This run uses the ASAP7 PDK with modified .lib files. The gates' delay, capacitance and power values were changed, so the results differ from those of the original ASAP7. The other PDK files (.lef, .gds, wire RC) are unchanged.

--- src/rtl/mc_ctrl_fsm.sv ---
// Multi-cycle CPU main controller.
// Sequences the datapath latches (PC, IR, A/B, ALU-out, MDR) and the memory and
// register-file strobes through IF/ID/EXE/MEM/WB, stalls on mem_ready in IF and
// MEM, and counts retired instructions. OP_HALT parks the FSM until reset.
module mc_ctrl_fsm (
  input  logic        clk,
  input  logic        reset,
  input  logic [5:0]  op,
  input  logic        zero,
  input  logic        mem_ready,
  output logic        pc_write,
  output logic [1:0]  pc_src,
  output logic        ir_write,
  output logic        ab_write,
  output logic        aluout_write,
  output logic        mdr_write,
  output logic        alu_src_a,
  output logic [1:0]  alu_src_b,
  output logic [1:0]  alu_op,
  output logic        mem_read,
  output logic        mem_write,
  output logic        iord,
  output logic        reg_write,
  output logic        reg_dst,
  output logic        mem_to_reg,
  output logic [2:0]  state,
  output logic        halted,
  output logic [31:0] instr_cnt
);

  localparam logic [5:0] OP_RTYPE = 6'b000000;
  localparam logic [5:0] OP_ADDI  = 6'b001000;
  localparam logic [5:0] OP_LW    = 6'b100011;
  localparam logic [5:0] OP_SW    = 6'b101011;
  localparam logic [5:0] OP_BEQ   = 6'b000100;
  localparam logic [5:0] OP_J     = 6'b000010;
  localparam logic [5:0] OP_HALT  = 6'b111111;

  typedef enum logic [2:0] {
    S_IF   = 3'd0,
    S_ID   = 3'd1,
    S_EXE  = 3'd2,
    S_MEM  = 3'd3,
    S_WB   = 3'd4,
    S_HALT = 3'd5
  } state_t;

  state_t      state_reg, state_next;
  logic [31:0] instr_cnt_reg;
  logic        retire;

  // State register and retired-instruction counter; reset aborts any instruction.
  always_ff @(posedge clk) begin
    if (reset) begin
      state_reg     <= S_IF;
      instr_cnt_reg <= 32'd0;
    end else begin
      state_reg <= state_next;
      if (retire) begin
        instr_cnt_reg <= instr_cnt_reg + 32'd1;
      end
    end
  end

  // Next-state, retire and datapath control decode; reset silences everything.
  always_comb begin
    state_next   = state_reg;
    retire       = 1'b0;
    pc_write     = 1'b0;
    pc_src       = 2'b00;
    ir_write     = 1'b0;
    ab_write     = 1'b0;
    aluout_write = 1'b0;
    mdr_write    = 1'b0;
    alu_src_a    = 1'b0;
    alu_src_b    = 2'b00;
    alu_op       = 2'b00;
    mem_read     = 1'b0;
    mem_write    = 1'b0;
    iord         = 1'b0;
    reg_write    = 1'b0;
    reg_dst      = 1'b0;
    mem_to_reg   = 1'b0;

    case (state_reg)
      S_IF: begin
        mem_read  = 1'b1;
        alu_src_b = 2'b01;
        if (mem_ready) begin
          ir_write   = 1'b1;
          pc_write   = 1'b1;
          state_next = S_ID;
        end
      end
      S_ID: begin
        // A/B latch and branch-target precompute happen for every opcode.
        ab_write     = 1'b1;
        aluout_write = 1'b1;
        alu_src_b    = 2'b11;
        case (op)
          OP_J: begin
            pc_write   = 1'b1;
            pc_src     = 2'b10;
            retire     = 1'b1;
            state_next = S_IF;
          end
          OP_HALT: begin
            state_next = S_HALT;
          end
          OP_RTYPE, OP_ADDI, OP_LW, OP_SW, OP_BEQ: begin
            state_next = S_EXE;
          end
          default: begin
            retire     = 1'b1;
            state_next = S_IF;
          end
        endcase
      end
      S_EXE: begin
        alu_src_a    = 1'b1;
        aluout_write = 1'b1;
        case (op)
          OP_RTYPE: begin
            alu_op     = 2'b10;
            state_next = S_WB;
          end
          OP_ADDI: begin
            alu_src_b  = 2'b10;
            state_next = S_WB;
          end
          OP_LW, OP_SW: begin
            alu_src_b  = 2'b10;
            state_next = S_MEM;
          end
          OP_BEQ: begin
            // Keep the precomputed branch target in ALU-out; compare A-B here.
            alu_op       = 2'b01;
            aluout_write = 1'b0;
            pc_write     = zero;
            pc_src       = 2'b01;
            retire       = 1'b1;
            state_next   = S_IF;
          end
          default: begin
            state_next = S_IF;
          end
        endcase
      end
      S_MEM: begin
        iord = 1'b1;
        if (op == OP_LW) begin
          mem_read = 1'b1;
          if (mem_ready) begin
            mdr_write  = 1'b1;
            state_next = S_WB;
          end
        end else if (op == OP_SW) begin
          mem_write = 1'b1;
          if (mem_ready) begin
            retire     = 1'b1;
            state_next = S_IF;
          end
        end else begin
          state_next = S_IF;
        end
      end
      S_WB: begin
        reg_write  = 1'b1;
        reg_dst    = (op == OP_RTYPE);
        mem_to_reg = (op == OP_LW);
        retire     = 1'b1;
        state_next = S_IF;
      end
      S_HALT: begin
        state_next = S_HALT;
      end
      default: begin
        state_next = S_IF;
      end
    endcase

    if (reset) begin
      state_next   = S_IF;
      retire       = 1'b0;
      pc_write     = 1'b0;
      pc_src       = 2'b00;
      ir_write     = 1'b0;
      ab_write     = 1'b0;
      aluout_write = 1'b0;
      mdr_write    = 1'b0;
      alu_src_a    = 1'b0;
      alu_src_b    = 2'b00;
      alu_op       = 2'b00;
      mem_read     = 1'b0;
      mem_write    = 1'b0;
      iord         = 1'b0;
      reg_write    = 1'b0;
      reg_dst      = 1'b0;
      mem_to_reg   = 1'b0;
    end
  end

  assign state     = state_reg;
  assign halted    = (state_reg == S_HALT);
  assign instr_cnt = instr_cnt_reg;

endmodule

--- config.mk ---
export PLATFORM = asap7
export DESIGN_NAME = mc_ctrl_fsm
export DESIGN_NICKNAME = d
export VERILOG_FILES = /design/src/rtl/mc_ctrl_fsm.sv
export SDC_FILE = /design/constraint.sdc
export NUM_CORES = 1
export LEC_CHECK = 0
export BUFFER_PORTS_ARGS = -buffer_cell BUFx2_ASAP7_75t_R
export CAP_MARGIN = 20
export CORE_UTILIZATION = 56
export CORNER = TC
export DETAILED_ROUTE_END_ITERATION = 10
export GPL_ROUTABILITY_DRIVEN = 1
export PLACE_DENSITY = 0.83
export SYNTH_ARGS = -nofsm -noshare
export SYNTH_HDL_FRONTEND = slang
export SYNTH_SLANG_ARGS = --single-unit
export TC_NLDM_LIB_FILES = /design/modified/asap7sc7p5t_AO_RVT_TT_nldm_211120.lib /design/modified/asap7sc7p5t_INVBUF_RVT_TT_nldm_220122.lib /design/modified/asap7sc7p5t_OA_RVT_TT_nldm_211120.lib /design/modified/asap7sc7p5t_SIMPLE_RVT_TT_nldm_211120.lib /design/modified/asap7sc7p5t_SEQ_RVT_TT_nldm_220123.lib
--- constraint.sdc ---
# times in ps, capacitances in fF
create_clock -name clk -period 550 [get_ports clk]
set_clock_uncertainty 10 [all_clocks]
set_input_delay 55 -clock clk [delete_from_list [all_inputs] [get_ports clk]]
set_output_delay 55 -clock clk [all_outputs]
set_load 1 [all_outputs]
--- asap7_excerpts/config.mk ---
# Some lines of asap7/config.mk
# A value set with ?= is a default, which the design's own settings replace.
export DONT_USE_CELLS          = *x1p*_ASAP7* *xp*_ASAP7*
export DONT_USE_CELLS          += SDF* ICG*
export MIN_ROUTING_LAYER       ?= M2
export MIN_CLK_ROUTING_LAYER   ?= M4
export MAX_ROUTING_LAYER       ?= M7
--- asap7_excerpts/tech.lef ---
# Some lines of asap7/lef/asap7_tech_1x_201209.lef
LAYER M1
  TYPE ROUTING ;
  DIRECTION VERTICAL ;
  PITCH 0.036 ;
  WIDTH 0.018 ;
END M1
LAYER M2
  TYPE ROUTING ;
  DIRECTION HORIZONTAL ;
  WIDTH 0.018 ;
  PITCH 0.045 0.036 ;
END M2
LAYER M3
  TYPE ROUTING ;
  DIRECTION VERTICAL ;
  PITCH 0.036 ;
  WIDTH 0.018 ;
END M3
LAYER M4
  TYPE ROUTING ;
  DIRECTION HORIZONTAL ;
  PITCH 0.048 ;
  WIDTH 0.024 ;
END M4
LAYER M5
  TYPE ROUTING ;
  DIRECTION VERTICAL ;
  PITCH 0.048 ;
  WIDTH 0.024 ;
END M5
LAYER M6
  TYPE ROUTING ;
  DIRECTION HORIZONTAL ;
  PITCH 0.064 ;
  WIDTH 0.032 ;
END M6
LAYER M7
  TYPE ROUTING ;
  DIRECTION VERTICAL ;
  PITCH 0.064 ;
  WIDTH 0.032 ;
  TYPE ROUTING ;
  DIRECTION VERTICAL ;
END M7
# Some lines of asap7/lef/asap7sc7p5t_28_R_1x_220121a.lef
SITE asap7sc7p5t
  CLASS CORE ;
  SIZE 0.054 BY 0.270 ;
END asap7sc7p5t
--- asap7_excerpts/setRC.tcl ---
# Some lines of asap7/setRC.tcl
# Resistance in kohm and capacitance in fF, per um of wire. Final timing uses extracted values instead.
set_layer_rc -layer M2 -resistance 4.62311E-02 -capacitance 1.84542E-01
set_layer_rc -layer M3 -resistance 3.63251E-02 -capacitance 1.53955E-01
set_layer_rc -layer M4 -resistance 2.03083E-02 -capacitance 1.89434E-01
set_layer_rc -layer M5 -resistance 1.93005E-02 -capacitance 1.71593E-01
set_layer_rc -layer M6 -resistance 1.18619E-02 -capacitance 1.76146E-01
set_layer_rc -layer M7 -resistance 1.25311E-02 -capacitance 1.47030E-01
set_wire_rc -signal -resistance 3.23151E-02 -capacitance 1.73323E-01
set_wire_rc -clock -resistance 5.13971E-02 -capacitance 1.44549E-01
--- asap7_excerpts/modified/cells.lib ---
/* modified .lib: these are not the original PDK's values */
/* Excerpt of the modified library that the flow read. Cells: for some kinds of gate, the type with
   the most total area after synthesis (run 1). It also covers part of the worst setup path after
   synthesis (run 1). Delay tables are given for some arcs of that path, cut to the rows and columns
   near its slews and loads. The other tables are samples, cut to their first index points. All
   files have the units and conditions of the first. Everything else is left out. */
/* /design/modified/asap7sc7p5t_AO_RVT_TT_nldm_211120.lib (modified) */
library (asap7sc7p5t_AO_RVT_TT_nldm_211120) {
  delay_model : table_lookup;
  capacitive_load_unit (1,ff);
  leakage_power_unit : "1pW";
  time_unit : "1ps";
  voltage_unit : "1V";
  nom_voltage : 0.7;
  lu_table_template (delay_template_7x7_x1) {
    variable_1 : input_net_transition;
    variable_2 : total_output_net_capacitance;
  }
  cell (AO21x1_ASAP7_75t_R) {
    area : 0.08748;
    leakage_power () {
      value : 173.506;
    }
    pin (Y) {
      direction : output;
      function : "(A1 * A2) + (B)";
      max_capacitance : 46.08;
    }
    pin (A1) {
      direction : input;
      capacitance : 0.44482;
    }
    pin (A2) {
      direction : input;
      capacitance : 0.456016;
    }
    pin (B) {
      direction : input;
      capacitance : 0.45659;
    }
  }
  cell (AOI21x1_ASAP7_75t_R) {
    area : 0.11664;
    pin (Y) {
      direction : output;
      function : "(!A1 * !B) + (!A2 * !B)";
      max_capacitance : 23.04;
      timing () {
        related_pin : "A2";
        timing_sense : negative_unate;
        timing_type : combinational;
        cell_rise (delay_template_7x7_x1) {
          index_1 ("10, 20");
          index_2 ("0.36, 0.72");
          values ( \
            "9.5927, 10.9272", \
            "11.721, 13.2693" \
          );
        }
      }
    }
    pin (A1) {
      direction : input;
      capacitance : 0.890016;
    }
    pin (A2) {
      direction : input;
      capacitance : 0.770631;
    }
    pin (B) {
      direction : input;
      capacitance : 0.907496;
    }
  }
}
/* /design/modified/asap7sc7p5t_INVBUF_RVT_TT_nldm_220122.lib (modified) */
library (asap7sc7p5t_INVBUF_RVT_TT_nldm_211120) {
  lu_table_template (delay_template_7x7_x1) {
    variable_1 : input_net_transition;
    variable_2 : total_output_net_capacitance;
  }
  cell (BUFx2_ASAP7_75t_R) {
    area : 0.0729;
    leakage_power () {
      value : 147.34;
    }
    pin (Y) {
      direction : output;
      function : "A";
      max_capacitance : 92.16;
    }
    pin (A) {
      direction : input;
      capacitance : 0.411395;
    }
  }
  cell (BUFx6f_ASAP7_75t_R) {
    area : 0.1458;
    pin (Y) {
      direction : output;
      function : "A";
      max_capacitance : 184.32;
      timing () {
        related_pin : "A";
        timing_sense : positive_unate;
        timing_type : combinational;
        cell_fall (delay_template_7x7_x1) {
          index_1 ("10, 20, 40");
          index_2 ("5.76, 11.52");
          values ( \
            "18.3413, 21.8073", \
            "21.6006, 25.067", \
            "27.2341, 30.8209" \
          );
        }
      }
    }
    pin (A) {
      direction : input;
      capacitance : 0.92621;
    }
  }
  cell (INVx1_ASAP7_75t_R) {
    area : 0.04374;
    leakage_power () {
      value : 58.8326;
    }
    pin (Y) {
      direction : output;
      function : "!A";
      max_capacitance : 46.08;
      timing () {
        related_pin : "A";
        timing_sense : negative_unate;
        timing_type : combinational;
        cell_rise (delay_template_7x7_x1) {
          index_1 ("5, 10");
          index_2 ("0.72, 1.44");
          values ( \
            "8.56487, 12.2032", \
            "10.7872, 14.4037" \
          );
        }
      }
    }
    pin (A) {
      direction : input;
      capacitance : 0.477345;
    }
  }
}
/* /design/modified/asap7sc7p5t_OA_RVT_TT_nldm_211120.lib (modified) */
library (asap7sc7p5t_OA_RVT_TT_nldm_211120) {
  lu_table_template (delay_template_7x7_x1) {
    variable_1 : input_net_transition;
    variable_2 : total_output_net_capacitance;
  }
  cell (OAI21x1_ASAP7_75t_R) {
    area : 0.11664;
    leakage_power () {
      value : 203.123;
    }
    pin (Y) {
      direction : output;
      function : "(!A1 * !A2) + (!B)";
      max_capacitance : 46.08;
      timing () {
        related_pin : "A1";
        timing_sense : negative_unate;
        timing_type : combinational;
        cell_rise (delay_template_7x7_x1) {
          index_1 ("5, 10");
          index_2 ("0.72, 1.44, 2.88");
          values ( \
            "8.16196, 10.4133, 14.8814", \
            "9.36039, 11.6343, 16.1306" \
          );
        }
      }
    }
    pin (A1) {
      direction : input;
      capacitance : 0.812052;
    }
    pin (A2) {
      direction : input;
      capacitance : 0.695323;
    }
    pin (B) {
      direction : input;
      capacitance : 0.913004;
    }
  }
}
/* /design/modified/asap7sc7p5t_SIMPLE_RVT_TT_nldm_211120.lib (modified) */
library (asap7sc7p5t_SIMPLE_RVT_TT_nldm_211120) {
  lu_table_template (delay_template_7x7_x1) {
    variable_1 : input_net_transition;
    variable_2 : total_output_net_capacitance;
  }
  power_lut_template (power_template_7x7_x1) {
    variable_1 : input_transition_time;
    variable_2 : total_output_net_capacitance;
  }
  cell (AND3x1_ASAP7_75t_R) {
    area : 0.08748;
    leakage_power () {
      value : 122.927;
    }
    pin (Y) {
      direction : output;
      function : "(A * B * C)";
      max_capacitance : 46.08;
      timing () {
        related_pin : "A";
        timing_sense : positive_unate;
        timing_type : combinational;
        cell_rise (delay_template_7x7_x1) {
          index_1 ("5, 10");
          index_2 ("0.72, 1.44, 2.88");
          values ( \
            "17.3035, 20.2916, 25.4018", \
            "18.3272, 21.3527, 26.4042" \
          );
        }
      }
      internal_power () {
        related_pin : "C";
        rise_power (power_template_7x7_x1) {
          index_1 ("5, 10, 20");
          index_2 ("0.72, 1.44, 2.88");
          values ( \
            "0.0769198, 0.0802752, 0.0838816", \
            "0.0743904, 0.077592, 0.08122", \
            "0.0706614, 0.0735662, 0.0753683" \
          );
        }
      }
    }
    pin (A) {
      direction : input;
      capacitance : 0.589755;
    }
    pin (B) {
      direction : input;
      capacitance : 0.553015;
    }
    pin (C) {
      direction : input;
      capacitance : 0.55229;
    }
  }
  cell (NAND2x1_ASAP7_75t_R) {
    area : 0.08748;
    leakage_power () {
      value : 103.096;
    }
    pin (Y) {
      direction : output;
      function : "(!A) + (!B)";
      max_capacitance : 46.08;
      timing () {
        related_pin : "A";
        timing_sense : negative_unate;
        timing_type : combinational;
        cell_rise (delay_template_7x7_x1) {
          index_1 ("5, 10");
          index_2 ("0.72, 1.44");
          values ( \
            "7.67905, 9.87256", \
            "8.94845, 11.214" \
          );
        }
      }
    }
    pin (A) {
      direction : input;
      capacitance : 0.980281;
    }
    pin (B) {
      direction : input;
      capacitance : 0.980428;
    }
  }
  cell (NOR2x1_ASAP7_75t_R) {
    area : 0.08748;
    leakage_power () {
      value : 86.1659;
    }
    pin (Y) {
      direction : output;
      function : "(!A * !B)";
      max_capacitance : 46.08;
      timing () {
        related_pin : "A";
        timing_sense : negative_unate;
        timing_type : combinational;
        cell_rise (delay_template_7x7_x1) {
          index_1 ("5, 10, 20");
          index_2 ("0.72, 1.44, 2.88");
          values ( \
            "6.64724, 8.65669, 12.6153", \
            "7.72415, 9.74946, 13.7287", \
            "9.43397, 11.6876, 15.6882" \
          );
        }
      }
    }
    pin (A) {
      direction : input;
      capacitance : 0.86117;
    }
    pin (B) {
      direction : input;
      capacitance : 0.874775;
    }
  }
  cell (OR3x1_ASAP7_75t_R) {
    area : 0.08748;
    leakage_power () {
      value : 133.362;
    }
    pin (Y) {
      direction : output;
      function : "(A) + (B) + (C)";
      max_capacitance : 46.08;
      timing () {
        related_pin : "C";
        timing_sense : positive_unate;
        timing_type : combinational;
        cell_fall (delay_template_7x7_x1) {
          index_1 ("10, 20, 40");
          index_2 ("0.72, 1.44");
          values ( \
            "23.8407, 26.7901", \
            "25.5532, 28.4985", \
            "28.5773, 31.5516" \
          );
        }
      }
      internal_power () {
        related_pin : "C";
        rise_power (power_template_7x7_x1) {
          index_1 ("5, 10, 20");
          index_2 ("0.72, 1.44");
          values ( \
            "0.0994964, 0.103659", \
            "0.0958279, 0.0999134", \
            "0.0920096, 0.0952041" \
          );
        }
      }
    }
    pin (A) {
      direction : input;
      capacitance : 0.437717;
    }
    pin (B) {
      direction : input;
      capacitance : 0.409266;
    }
    pin (C) {
      direction : input;
      capacitance : 0.409478;
    }
  }
  cell (OR4x1_ASAP7_75t_R) {
    area : 0.10206;
    pin (Y) {
      direction : output;
      function : "(A) + (B) + (C) + (D)";
      max_capacitance : 46.08;
      timing () {
        related_pin : "D";
        timing_sense : positive_unate;
        timing_type : combinational;
        cell_fall (delay_template_7x7_x1) {
          index_1 ("20, 40, 80");
          index_2 ("0.72, 1.44");
          values ( \
            "32.4302, 35.775", \
            "35.2282, 38.5633", \
            "39.2437, 42.6831" \
          );
        }
      }
    }
    pin (A) {
      direction : input;
      capacitance : 0.441169;
    }
    pin (B) {
      direction : input;
      capacitance : 0.408373;
    }
    pin (C) {
      direction : input;
      capacitance : 0.405355;
    }
    pin (D) {
      direction : input;
      capacitance : 0.419752;
    }
  }
  cell (OR5x1_ASAP7_75t_R) {
    area : 0.11664;
    pin (Y) {
      direction : output;
      function : "(A) + (B) + (C) + (D) + (E)";
      max_capacitance : 46.08;
      timing () {
        related_pin : "E";
        timing_sense : positive_unate;
        timing_type : combinational;
        cell_fall (delay_template_7x7_x1) {
          index_1 ("10, 20");
          index_2 ("0.72, 1.44");
          values ( \
            "38.1547, 41.8618", \
            "39.7001, 43.4115" \
          );
        }
      }
    }
    pin (A) {
      direction : input;
      capacitance : 0.382329;
    }
    pin (B) {
      direction : input;
      capacitance : 0.347554;
    }
    pin (C) {
      direction : input;
      capacitance : 0.346324;
    }
    pin (D) {
      direction : input;
      capacitance : 0.346791;
    }
    pin (E) {
      direction : input;
      capacitance : 0.374399;
    }
  }
  cell (XNOR2x2_ASAP7_75t_R) {
    area : 0.16038;
    leakage_power () {
      value : 227.076;
    }
    pin (Y) {
      direction : output;
      function : "(A * B) + (!A * !B)";
      max_capacitance : 92.16;
      timing () {
        related_pin : "A";
        timing_sense : positive_unate;
        timing_type : combinational;
        when : "B";
        cell_rise (delay_template_7x7_x1) {
          index_1 ("5, 10, 20");
          index_2 ("1.44, 2.88, 5.76");
          values ( \
            "28.377, 33.166, 41.3903", \
            "29.8732, 34.6616, 42.8875", \
            "32.7864, 37.559, 45.7543" \
          );
        }
      }
    }
    pin (A) {
      direction : input;
      capacitance : 0.719765;
    }
    pin (B) {
      direction : input;
      capacitance : 0.695858;
    }
  }
}
/* /design/modified/asap7sc7p5t_SEQ_RVT_TT_nldm_220123.lib (modified) */
library (asap7sc7p5t_SEQ_RVT_TT_nldm_220123) {
  lu_table_template (delay_template_7x7) {
    variable_1 : input_net_transition;
    variable_2 : total_output_net_capacitance;
  }
  power_lut_template (passive_power_template_7x1) {
    variable_1 : input_transition_time;
  }
  cell (DFFHQNx1_ASAP7_75t_R) {
    area : 0.2916;
    leakage_power () {
      value : 358.39;
    }
    pin (QN) {
      direction : output;
      function : "IQN";
      max_capacitance : 46.08;
      timing () {
        related_pin : "CLK";
        timing_sense : non_unate;
        timing_type : rising_edge;
        cell_fall (delay_template_7x7) {
          index_1 ("5, 10, 20");
          index_2 ("1.44, 2.88");
          values ( \
            "65.8178, 76.6284", \
            "68.0765, 78.888", \
            "72.3312, 83.1406" \
          );
        }
      }
    }
    pin (CLK) {
      direction : input;
      capacitance : 0.41302;
      internal_power () {
        when : "(!D * !QN)";
        fall_power (passive_power_template_7x1) {
          index_1 ("5, 10");
          values ( \
            "0.700081, 0.695894" \
          );
        }
      }
    }
    pin (D) {
      direction : input;
      capacitance : 0.486175;
    }
    ff (IQN,IQNN) {
      clocked_on : "CLK";
      next_state : "!D";
    }
  }
}
Results with the modified .lib:
-- Use of the excerpt's cells after synthesis (run 1)
- instances and area (cell ; count ; area of all instances (um^2)):
    DFFHQNx1 ; 35 ; 10.206
    AND3x1 ; 33 ; 2.887
    OR3x1 ; 22 ; 1.925
    BUFx2 ; 26 ; 1.895
    OR4x1 ; 17 ; 1.735
    INVx1 ; 39 ; 1.706
    AO21x1 ; 18 ; 1.575
    NOR2x1 ; 18 ; 1.575
    AOI21x1 ; 12 ; 1.400
    OAI21x1 ; 9 ; 1.050
    OR5x1 ; 6 ; 0.700
    XNOR2x2 ; 2 ; 0.321
    NAND2x1 ; 3 ; 0.262
    BUFx6f ; 1 ; 0.146
    types not in the excerpt (15) ; 51 ; 5.876
    all cells ; 292 ; 33.257

-- Cell delays on the worst setup path before layout (run 1)
OpenSTA, ideal clock, no wires.
- kind: reg-to-reg
- clock arrival at the launching flip-flop: 0.0 ps
- arc by arc (cell ; arc ; edges ; slew at the input (ps) ; fanout ; load (fF) ; cell delay (ps) ; arrival at the output (ps)):
    DFFHQNx1 ; CLK -> QN ; rise -> fall ; 0.0 ; 4 ; 2.20 ; 69.3 ; 69.3
    OR4x1 ; C -> Y ; fall -> fall ; 39.4 ; 5 ; 2.52 ; 42.5 ; 111.8
    OR4x1 ; D -> Y ; fall -> fall ; 21.7 ; 2 ; 1.30 ; 35.4 ; 147.1
    BUFx6f ; A -> Y ; fall -> fall ; 15.2 ; 10 ; 6.22 ; 20.3 ; 167.4
    OR3x1 ; B -> Y ; fall -> fall ; 10.9 ; 4 ; 1.58 ; 27.0 ; 194.5
    OR5x1 ; E -> Y ; fall -> fall ; 14.6 ; 2 ; 1.10 ; 40.9 ; 235.3
    OR3x1 ; C -> Y ; fall -> fall ; 15.8 ; 1 ; 0.77 ; 25.0 ; 260.3
    AOI21x1 ; A2 -> Y ; fall -> rise ; 10.3 ; 1 ; 0.49 ; 10.1 ; 270.5
- data arrival time: 270.5 ps
- required time: 512.6 ps
- path slack: 242.2 ps

Results with the modified .lib:
==> flow_summary_export.csv, run 1 <==
group,metric,value,unit
outcome,status,"complete, no violations",
power,pwr-share-comb,11.0,%
setup_path,cp-end-kind,"flop",
floorplan,die_area,94.2,µm²
setup_path,slowest_delay,101,ps
setup_path,cpMaxStageDelayCell,"DFFHQNx1",
power,pwr-share-seq,58.3,%
clocking,tritoncts,"done",
logic_synthesis,yosysSeqAreaShare,30.7,%
logic_synthesis,avgSynthCellArea,0.114,µm²
logic_synthesis,syn_area,33.3,µm²
sta,rsz0062_at_grt,"no",
global_routing,grt_pass1_wl,1.10,mm
power,p_switching,0.0332,mW
finish,nNetsFinal,344,
floorplan,die_h,9.71,µm
route,wl_per_cell,1.69,µm
logic_synthesis,syn-num-nets,302,
setup_path,cp_data_required_time,572,ps
setup_path,cp_top_family,"simple AND/OR/NAND/NOR gates",
finish,antenna_cells,0,
finish,final_cell_mix,"BUFx2 (69), INVx1 (39), DFFHQNx1 (35), AND3x1 (33), OR3x1 (22)",
flow_run,cap_violations,0,
sta,fin_crit,366,ps
sta,relSlewSlack,52.9,%
floorplan,die_w,9.71,µm
route,dr_total_vias,2715,
worst_hold_path,hold_class,"primary input to flop",
power,p_per_area,4190,nW/µm²
global_routing,grt_max_degree,36,
route,routed_via_density,6.94,
global_routing,grt_pass1_vias,2494,
finish,largest_reg_flops,32,
finish,layout_commonest_cell,"BUFx2",
finish,syn_to_final_growth,14.3,%
global_routing,grt_overflow,0,
clocking,clkSinkCount,35,
power,p_int,0.126,mW
clocking,root_buffer,"BUFx2",
logic_synthesis,syn_inst,292,
sta,tightest_slew,151,ps
route,firstDrtPassIters,3,
clocking,clkTransAtPathRegs,27,ps
setup_path,cp_cell_sequence,"INVx2, AND4x1, AND3x1, NOR3x1, XNOR2x2, AND2x2",
logic_synthesis,ys_seq_elements,35,
clocking,cts_inserted_buffers,5,
finish,fin_util,65.6,%
clocking,cts_setup_buffers,0,
floorplan,pin_count,64,
global_routing,grtUsageTotal,8.50,%
setup_path,critical_path_class,"flop to flop",
sta,setup_tns,0,ps
power,max-vdd-ir-drop,1.48,mV
setup_path,path_max_fanout,35,
finish,drive_gt1_share,31.6,%
route,routed_wl,660,µm
route,ant_nets,0,
floorplan,core_area,58.0,µm²
placement,gp_congestion,0.549,
power,p_leak,46.1,nW
setup_path,worst_setup_path_start_kind,"flop",
power,swShare,20.8,%
sta,drv_slew,0,
setup_path,crit_buf_inv,1,
floorplan,rows,28,
floorplan,start_util,57.4,%
sta,min_period_over_period,66.5,%
route,drc,0,
clocking,hold_buffers,0,
sta,finalSetupViolCount,0,
clocking,insertion_delay,44,ps
placement,place_hpwl,492,µm
logic_synthesis,synth_warnings,1,
route,first_iter_violations,40,
clocking,htree_num_levels,2,
setup_path,critPathArrivalTime,388,ps
clocking,clockBufferDepth,2,
logic_synthesis,synthDistinctLibCells,29,
sta,fmax,2730,MHz
power,p_clk_share,30.7,%
placement,io_buffers,63,
clocking,ctsResizeCount,0,
sta,final-hold-violation-count,0,
## cells by family (layout without fill, tap and decap cells)
group	count (synthesis)	in the layout	synth area share, %
buf+inv	70	113	12.1
compound gates	61	61	20.6
simple gates	124	124	35.6
flops	35	35	30.7
xor+xnor	2	2	0.964
## metal layers
layer / GRT usage (%) / wire [µm] / up-vias
M6: 0 / 0 / 0
M4: 4.22 / 69 / 27
M3: 16.8 / 320 / 163
M2: 18.4 / 255 / 1435
M1: - / - / 1090
M7: 0 / 0 / -
M5: 1.85 / 15 / 0
## synth_stat cells (all sizes together)
cell type,instances,area [µm²]
BUF,29,2.22
AO21,19,1.68
OA21,9,0.919
AOI22,1,0.146
AOI211,3,0.525
AO32,1,0.117
AND3,33,2.89
AOI21,12,1.40
AND2,5,0.437
AND4,4,0.408
DFFHQN,35,10.2
OR2,8,0.700
OA211,5,0.583
OAI21,9,1.05
XNOR2,2,0.321
AO31,1,0.233
NAND2,3,0.262
OA31,1,0.219
OR4,17,1.74
OR5,6,0.700
OR3,22,1.92
NOR3,6,0.962
INV,41,1.82
AND5,2,0.233
NOR2,18,1.57
## path summary, 6_finish.rpt
kind | endpoint | slack, ps | cells past startpoint | startpoint
min reg2reg | instr_cnt[8] | 57 | 1 | instr_cnt[8]
max reg2reg | instr_cnt[0] | 184 | 6 | state[1]
min | state[1] | 20 | 3 | op[4]
max | instr_cnt[0] | 184 | 6 | state[1]
## tightest hold or removal path: cells and delay by family
kind,cells,cell delay (ps)
AND/OR/NAND/NOR,1,15
AO/OA/AOI/OAI,1,8
buffers and inverters,1,17
## metrics by stage
stage | hold WS (ps) | instance area [µm²] | setup WS [ps] | total power [mW] | cells
global route | 19.2 | 38.0 | 173 | 0.162 | 391
global placement | 56.8 | 37.4 | 201 | 0.114 | 383
finish | 20.1 | 38.0 | 184 | 0.159 | 391
detailed placement | 58.5 | 37.4 | 193 | 0.114 | 383
floorplan | 52.6 | 33.3 | 242 | 0.112 | 292
CTS | 19.4 | 38.0 | 189 | 0.159 | 391
## power by group through the flow
stage / logic [mW] / clock network [mW] / registers [mW]
2_1_floorplan: 0.0148 / 0 / 0.0968
3_5_place_dp: 0.0175 / 0 / 0.0970
6_report: 0.0175 / 0.0489 / 0.0930
3_3_place_gp: 0.0174 / 0 / 0.0969
5_1_grt: 0.0184 / 0.0510 / 0.0930
4_1_cts: 0.0175 / 0.0487 / 0.0930
## final cells by class
class                      count  area, µm²
inverter                      41       1.82
timing repair buffer          64       4.68
fill                         334       19.9
tap                           56       1.63
multi-input combinational    187       19.0
sequential                    35       10.2
clock buffer                   8      0.671
No activity file was read; power rests on OpenSTA's default activity.
==> run 2, diff against run 1 <==
ABC_AREA = 1   (was default)
CORE_UTILIZATION = 52   (was 56)
PLACE_DENSITY = 0.78   (was 0.83)
clock period = 335 ps   (was 550 ps; I/O delays follow)
Results with the modified .lib:
==> run 2 against run 1 <==
Power increased by 73%. Cell count increased by 37%. Combinational power increased to 2.9 times the previous value. Routed wire length increased by 30%. Sequential share of layout area decreased by 6.7 points. Synthesized cell count increased by 41%. Clock power increased by 46%. Hold slack got worse by 16 ps. Cell area increased by 34%. Critical endpoint is now pc_src[1].
==> flow_summary_export.csv, run 2 <==
group,metric,value,unit
outcome,status,"complete, no violations",
setup_path,critPathArrivalTime,256,ps
logic_synthesis,synth_most_common_cell,"NOR2x1",
floorplan,die_h,11.3,µm
route,first_iter_violations,79,
route,dr_total_vias,3325,
global_routing,grt_max_degree,26,
clocking,tritoncts,"done",
sta,tightest_slew,97.2,ps
sta,relSlewSlack,69.6,%
sta,final-hold-violation-count,0,
logic_synthesis,ys_seq_elements,35,
logic_synthesis,synth_warnings,1,
setup_path,worst_setup_path_start_kind,"flop",
floorplan,rows,34,
route,firstDrtPassIters,3,
finish,layout_commonest_cell,"NOR2x1",
power,max-vdd-ir-drop,1.94,mV
logic_synthesis,yosysSeqAreaShare,22.6,%
worst_hold_path,hold_class,"primary input to flop",
floorplan,start_util,53.0,%
placement,io_buffers,63,
finish,multiInputGateArea,29.7,µm²
sta,rsz0062_at_grt,"no",
floorplan,die_area,128,µm²
route,wl_per_cell,1.61,µm
setup_path,timing.rr.end,"instr_cnt[20]",
logic_synthesis,syn_inst,412,
logic_synthesis,syn-num-nets,422,
clocking,cts_inserted_buffers,5,
placement,gp_congestion,0.557,
clocking,clkSinkCount,35,
floorplan,core_area,85.3,µm²
setup_path,critical_path_class,"flop to primary output",
finish,seq_area,10.2,µm²
route,ant_nets,0,
global_routing,grt_overflow,0,
sta,min_period_over_period,89.4,%
setup_path,cp-end-kind,"primary output",
clocking,root_buffer,"BUFx2",
route,routed_wl,858,µm
sta,fin_crit,300,ps
logic_synthesis,avgSynthCellArea,0.110,µm²
finish,largest_reg_flops,32,
clocking,hold_buffers,0,
clocking,clkTransAtPathRegs,32,ps
worst_hold_path,hold_depth,4,
sta,drv_slew,0,
flow_run,cap_violations,0,
worst_hold_path,hp-start,"mem_ready",
finish,fin_util,59.6,%
clocking,insertion_delay,48,ps
finish,syn_to_final_growth,12.3,%
setup_path,r2r-start,"state[1]",
clocking,clockBufferDepth,2,
power,p_leak,54.2,nW
logic_synthesis,synth_common_cells,"NOR2x1 (93), INVx1 (62), OAI21x1 (45)",
logic_synthesis,synthTopCellsByArea,"DFFHQNx1 (23%), NOR2x1 (18%), OAI21x1 (12%)",
setup_path,r2r_slack,50,ps
floorplan,pin_count,64,
global_routing,grtUsageTotal,8.59,%
floorplan,die_w,11.3,µm
placement,place_hpwl,702,µm
finish,final_cell_mix,"NOR2x1 (93), BUFx2 (68), INVx1 (62), OAI21x1 (45), NAND2x1 (43)",
global_routing,grt_pass1_wl,1.43,mm
finish,antenna_cells,0,
route,drc,0,
setup_path,path_max_fanout,7,
global_routing,grt_pass1_vias,3317,
logic_synthesis,synthDistinctLibCells,28,
setup_path,cp_data_required_time,292,ps
logic_synthesis,synthFlopType,"DFFHQNx1",
finish,fillers,484,
power,p_per_area,5440,nW/µm²
sta,whs,3.62,ps
sta,finalSetupViolCount,0,
sta,setup_tns,0,ps
route,routed_via_density,6.23,
logic_synthesis,syn_area,45.2,µm²
worst_hold_path,hold_end,"state[2]",
finish,drive_gt1_share,27.7,%
logic_synthesis,synth_top_area_share,22.6,%
setup_path,r2r_cells,8,
clocking,ctsResizeCount,0,
logic_synthesis,synth_largest_area_cell,"DFFHQNx1",
clocking,htree_num_levels,2,
finish,nNetsFinal,475,
clocking,cts_setup_buffers,0,
sta,fmax,3340,MHz
logic_synthesis,async_reset_ff_share,0,%
-- run 2: changes by cell type after synthesis, sizes merged, moves of 16 or more --
| cell | before | now |
|---|---|---|
| INV | 41 | 70 |
| OR3 | 22 | 1 |
| NAND2 | 3 | 44 |
| OAI21 | 9 | 45 |
| NOR2 | 18 | 110 |
| AND2 | 5 | 21 |
-- run 2: worst max-delay path by stage --
| stage | start | end | cells past startpoint |
|---|---|---|---|
| floorplan | state[1] | instr_cnt[24] | 8 |
| global placement | state[2] | instr_cnt[25] | 8 |
| detailed placement | state[1] | instr_cnt[27] | 8 |
| CTS | state[2] | pc_src[1] | 5 |
| global route | state[2] | pc_src[1] | 5 |
| finish | state[2] | pc_src[1] | 5 |
-- run 2: kinds of logic after synthesis --
family / share of synthesized area, %
buf+inv: 11.7
simple gates: 52.4
compound gates: 13.3
flops: 22.6
-- run 2: critical path, cell delays in order (launching register included) --
cell      delay [ps]
DFFHQNx1         105
INVx3             25
NOR2x2            12
AND2x2            19
AND5x1            30
BUFx2             17
-- run 2: layer usage --
layer  part of all wire, %  routed length (µm)  track usage [%]  vias to the layer above
M1                       -                   -                -                     1372
M2                      35                 303             17.6                     1730
M3                      51                 437             18.5                      179
M4                     9.7                  83             3.08                       44
M5                     4.0                  34             2.37                        0
M6                       0                   0                0                        0
M7                       0                   0                0                        -
-- run 2: final cells by class --
class                   count  share of cell area, %
multi-input cells         286                   58.5
clock inverters             3                  0.546
well taps                  68                   3.90
repair buffers             67                   9.73
clock buffers               5                  0.718
flip-flops and latches     35                   20.1
inverters                  70                   6.49
-- run 2: per-stage QoR --
step	worst slack, ps	instance area (µm²)	power (mW)	cells
6_report	35.4	50.8	0.276	534
5_1_grt	26.9	50.8	0.283	534
4_1_cts	35.4	50.8	0.276	534
3_5_place_dp	52.7	50.1	0.212	526
3_3_place_gp	58.6	50.1	0.211	526
2_1_floorplan	75.3	45.2	0.205	412
-- run 2: report_power, final --
| part | switching (mW) | internal, mW | leakage (nW) |
|---|---|---|---|
| clock | 0.0441 | 0.0271 | 0.751 |
| sequential | 0.00158 | 0.152 | 12.0 |
| combinational | 0.0322 | 0.0190 | 41.4 |
==> run 3, diff against run 2 <==
CORE_UTILIZATION = 25   (was 52)
PLACE_DENSITY = 0.44   (was 0.78)
Results with the modified .lib:
==> run 3 against run 2 <==
Clock-buffer cell count unchanged. Critical path depth is the same. Core utilization down 30 points. Critical path type unchanged. Power grew 8.4%. Non-clock buffer count fell by 1. Global-route usage is 3.2 points lower. Cell area rose by 2.4%. Worst setup slack worse by 4.9 ps. Flip-flop and latch count unchanged. Highest routed layer unchanged. Die area up 86%.
==> flow_summary_export.csv, run 3 (synthesis results as in run 2) <==
group,metric,value,unit
finish,syn_to_final_growth,15.1,%
floorplan,rows,49,
sta,rsz0062_at_grt,"no",
floorplan,die_h,15.4,µm
global_routing,grtUsageTotal,5.36,%
finish,layout_commonest_cell,"NOR2x1",
flow_run,cap_violations,0,
setup_path,critical_path_class,"flop to primary output",
sta,whs,4.94,ps
clocking,cts_inserted_buffers,5,
sta,finalSetupViolCount,0,
clocking,clkSinkCount,35,
global_routing,grt_overflow,0,
floorplan,core_area,177,µm²
placement,dpl-instance-area,51.0,µm²
global_routing,grt_pass1_wl,1.63,mm
clocking,tritoncts,"done",
setup_path,cp_cell_sequence,"INVx3, NOR2x2, AND2x2, AND5x1, BUFx2",
placement,gp_congestion,0.544,
finish,fillers,886,
setup_path,worst_setup_path_startpoint,"state[2]",
sta,drv_slew,0,
finish,final_cell_mix,"NOR2x1 (93), BUFx2 (63), INVx1 (62), OAI21x1 (45), NAND2x1 (43)",
finish,multiInputGateArea,29.7,µm²
route,wl_m4,76,µm
clocking,ctsResizeCount,0,
placement,dp_cells,555,
setup_path,cp_top_family,"flip-flops",
worst_hold_path,hold_class,"primary input to flop",
finish,largest_reg_flops,32,
route,ant_nets,0,
global_routing,grt_pass1_vias,3268,
route,first_iter_violations,35,
clocking,root_buffer,"BUFx4",
setup_path,cp_data_required_time,292,ps
clocking,cts_setup_buffers,0,
clocking,htree_num_levels,2,
power,p_leak,54.5,nW
route,m2_length,445,µm
clocking,clockBufferDepth,2,
finish,antenna_cells,0,
finish,nNetsFinal,474,
clocking,hold_buffers,0,
sta,fin_crit,305,ps
setup_path,crit_buf_inv,2,
route,firstDrtPassIters,4,
route,routed_via_density,5.81,
worst_hold_path,hp-start,"mem_ready",
setup_path,r2r-start,"state[2]",
sta,relSlewSlack,65.2,%
floorplan,start_util,25.5,%
placement,io_buffers,63,
setup_path,slowest_delay,103,ps
setup_path,cp-end-kind,"primary output",
sta,tightest_slew,111,ps
global_routing,grt_max_degree,26,
finish,fin_util,29.4,%
sta,fmax,3280,MHz
placement,place_hpwl,827,µm
clocking,insertion_delay,52,ps
floorplan,die_w,15.4,µm
route,drc,0,
route,m3_length,481,µm
finish,seq_area,10.2,µm²
setup_path,worst_setup_path_start_kind,"flop",
setup_path,cpMaxStageDelayCell,"DFFHQNx1",
route,routed_wl,1.03,mm
sta,final-hold-violation-count,0,
route,wl_per_cell,1.82,µm
sta,setup_tns,0,ps
finish,drive_gt1_share,27.5,%
clocking,clkTransAtPathRegs,23,ps
power,p_per_area,5760,nW/µm²
finish,fin_area,52.0,µm²
power,max-vdd-ir-drop,1.24,mV
setup_path,critPathArrivalTime,261,ps
route,dr_total_vias,3272,
floorplan,die_area,239,µm²
setup_path,path_max_fanout,7,
finish,stdcell_count,563,
floorplan,pin_count,64,
sta,min_period_over_period,90.9,%
outcome,status,"complete, no violations",
==> run 3: final timing paths <==
kind / cells after the start / end / slack [ps]
max: 5 / pc_src[1] / 30
min: 4 / state[2] / 5
max reg2reg: 8 / instr_cnt[24] / 48
min reg2reg: 3 / instr_cnt[31] / 60
==> run 3: tightest hold or removal path: cells and delay by family <==
family	cells	cell delay, ps
compound gates	1	10
buf+inv	2	30
simple gates	1	14
==> run 3: metrics by stage <==
step,setup slack [ps],power (mW)
6_report,30.5,0.299
5_1_grt,19.7,0.309
4_1_cts,29.9,0.303
3_5_place_dp,47.2,0.213
3_3_place_gp,52.8,0.213
2_1_floorplan,75.3,0.205
==> run 3: layout make-up <==
type                    count  share of cell area (%)
repair buffers             66                    9.45
flip-flops and latches     35                    19.6
clock buffers               5                   0.981
inverters                  70                    6.33
multi-input cells         286                    57.1
clock inverters             3                    1.01
well taps                  98                    5.49
==> run 3: per-layer routing <==
metal | track usage [%] | vias to the layer above | share of wire [%]
M6 | 0 | 0 | 0
M3 | 10.3 | 117 | 47
M1 | - | 1370 | -
M4 | 2.35 | 26 | 7.4
M7 | 0 | - | 0
M2 | 12.1 | 1759 | 43
M5 | 1.36 | 0 | 2.1
==> run 3: report_power, final <==
part	internal, mW	switching (mW)	leakage (nW)	total, mW
clock	0.0455	0.0479	1.10	0.0934
combinational	0.0189	0.0329	41.4	0.0519
sequential	0.153	0.00157	12.0	0.154
total	0.217	0.0824	54.5	0.299
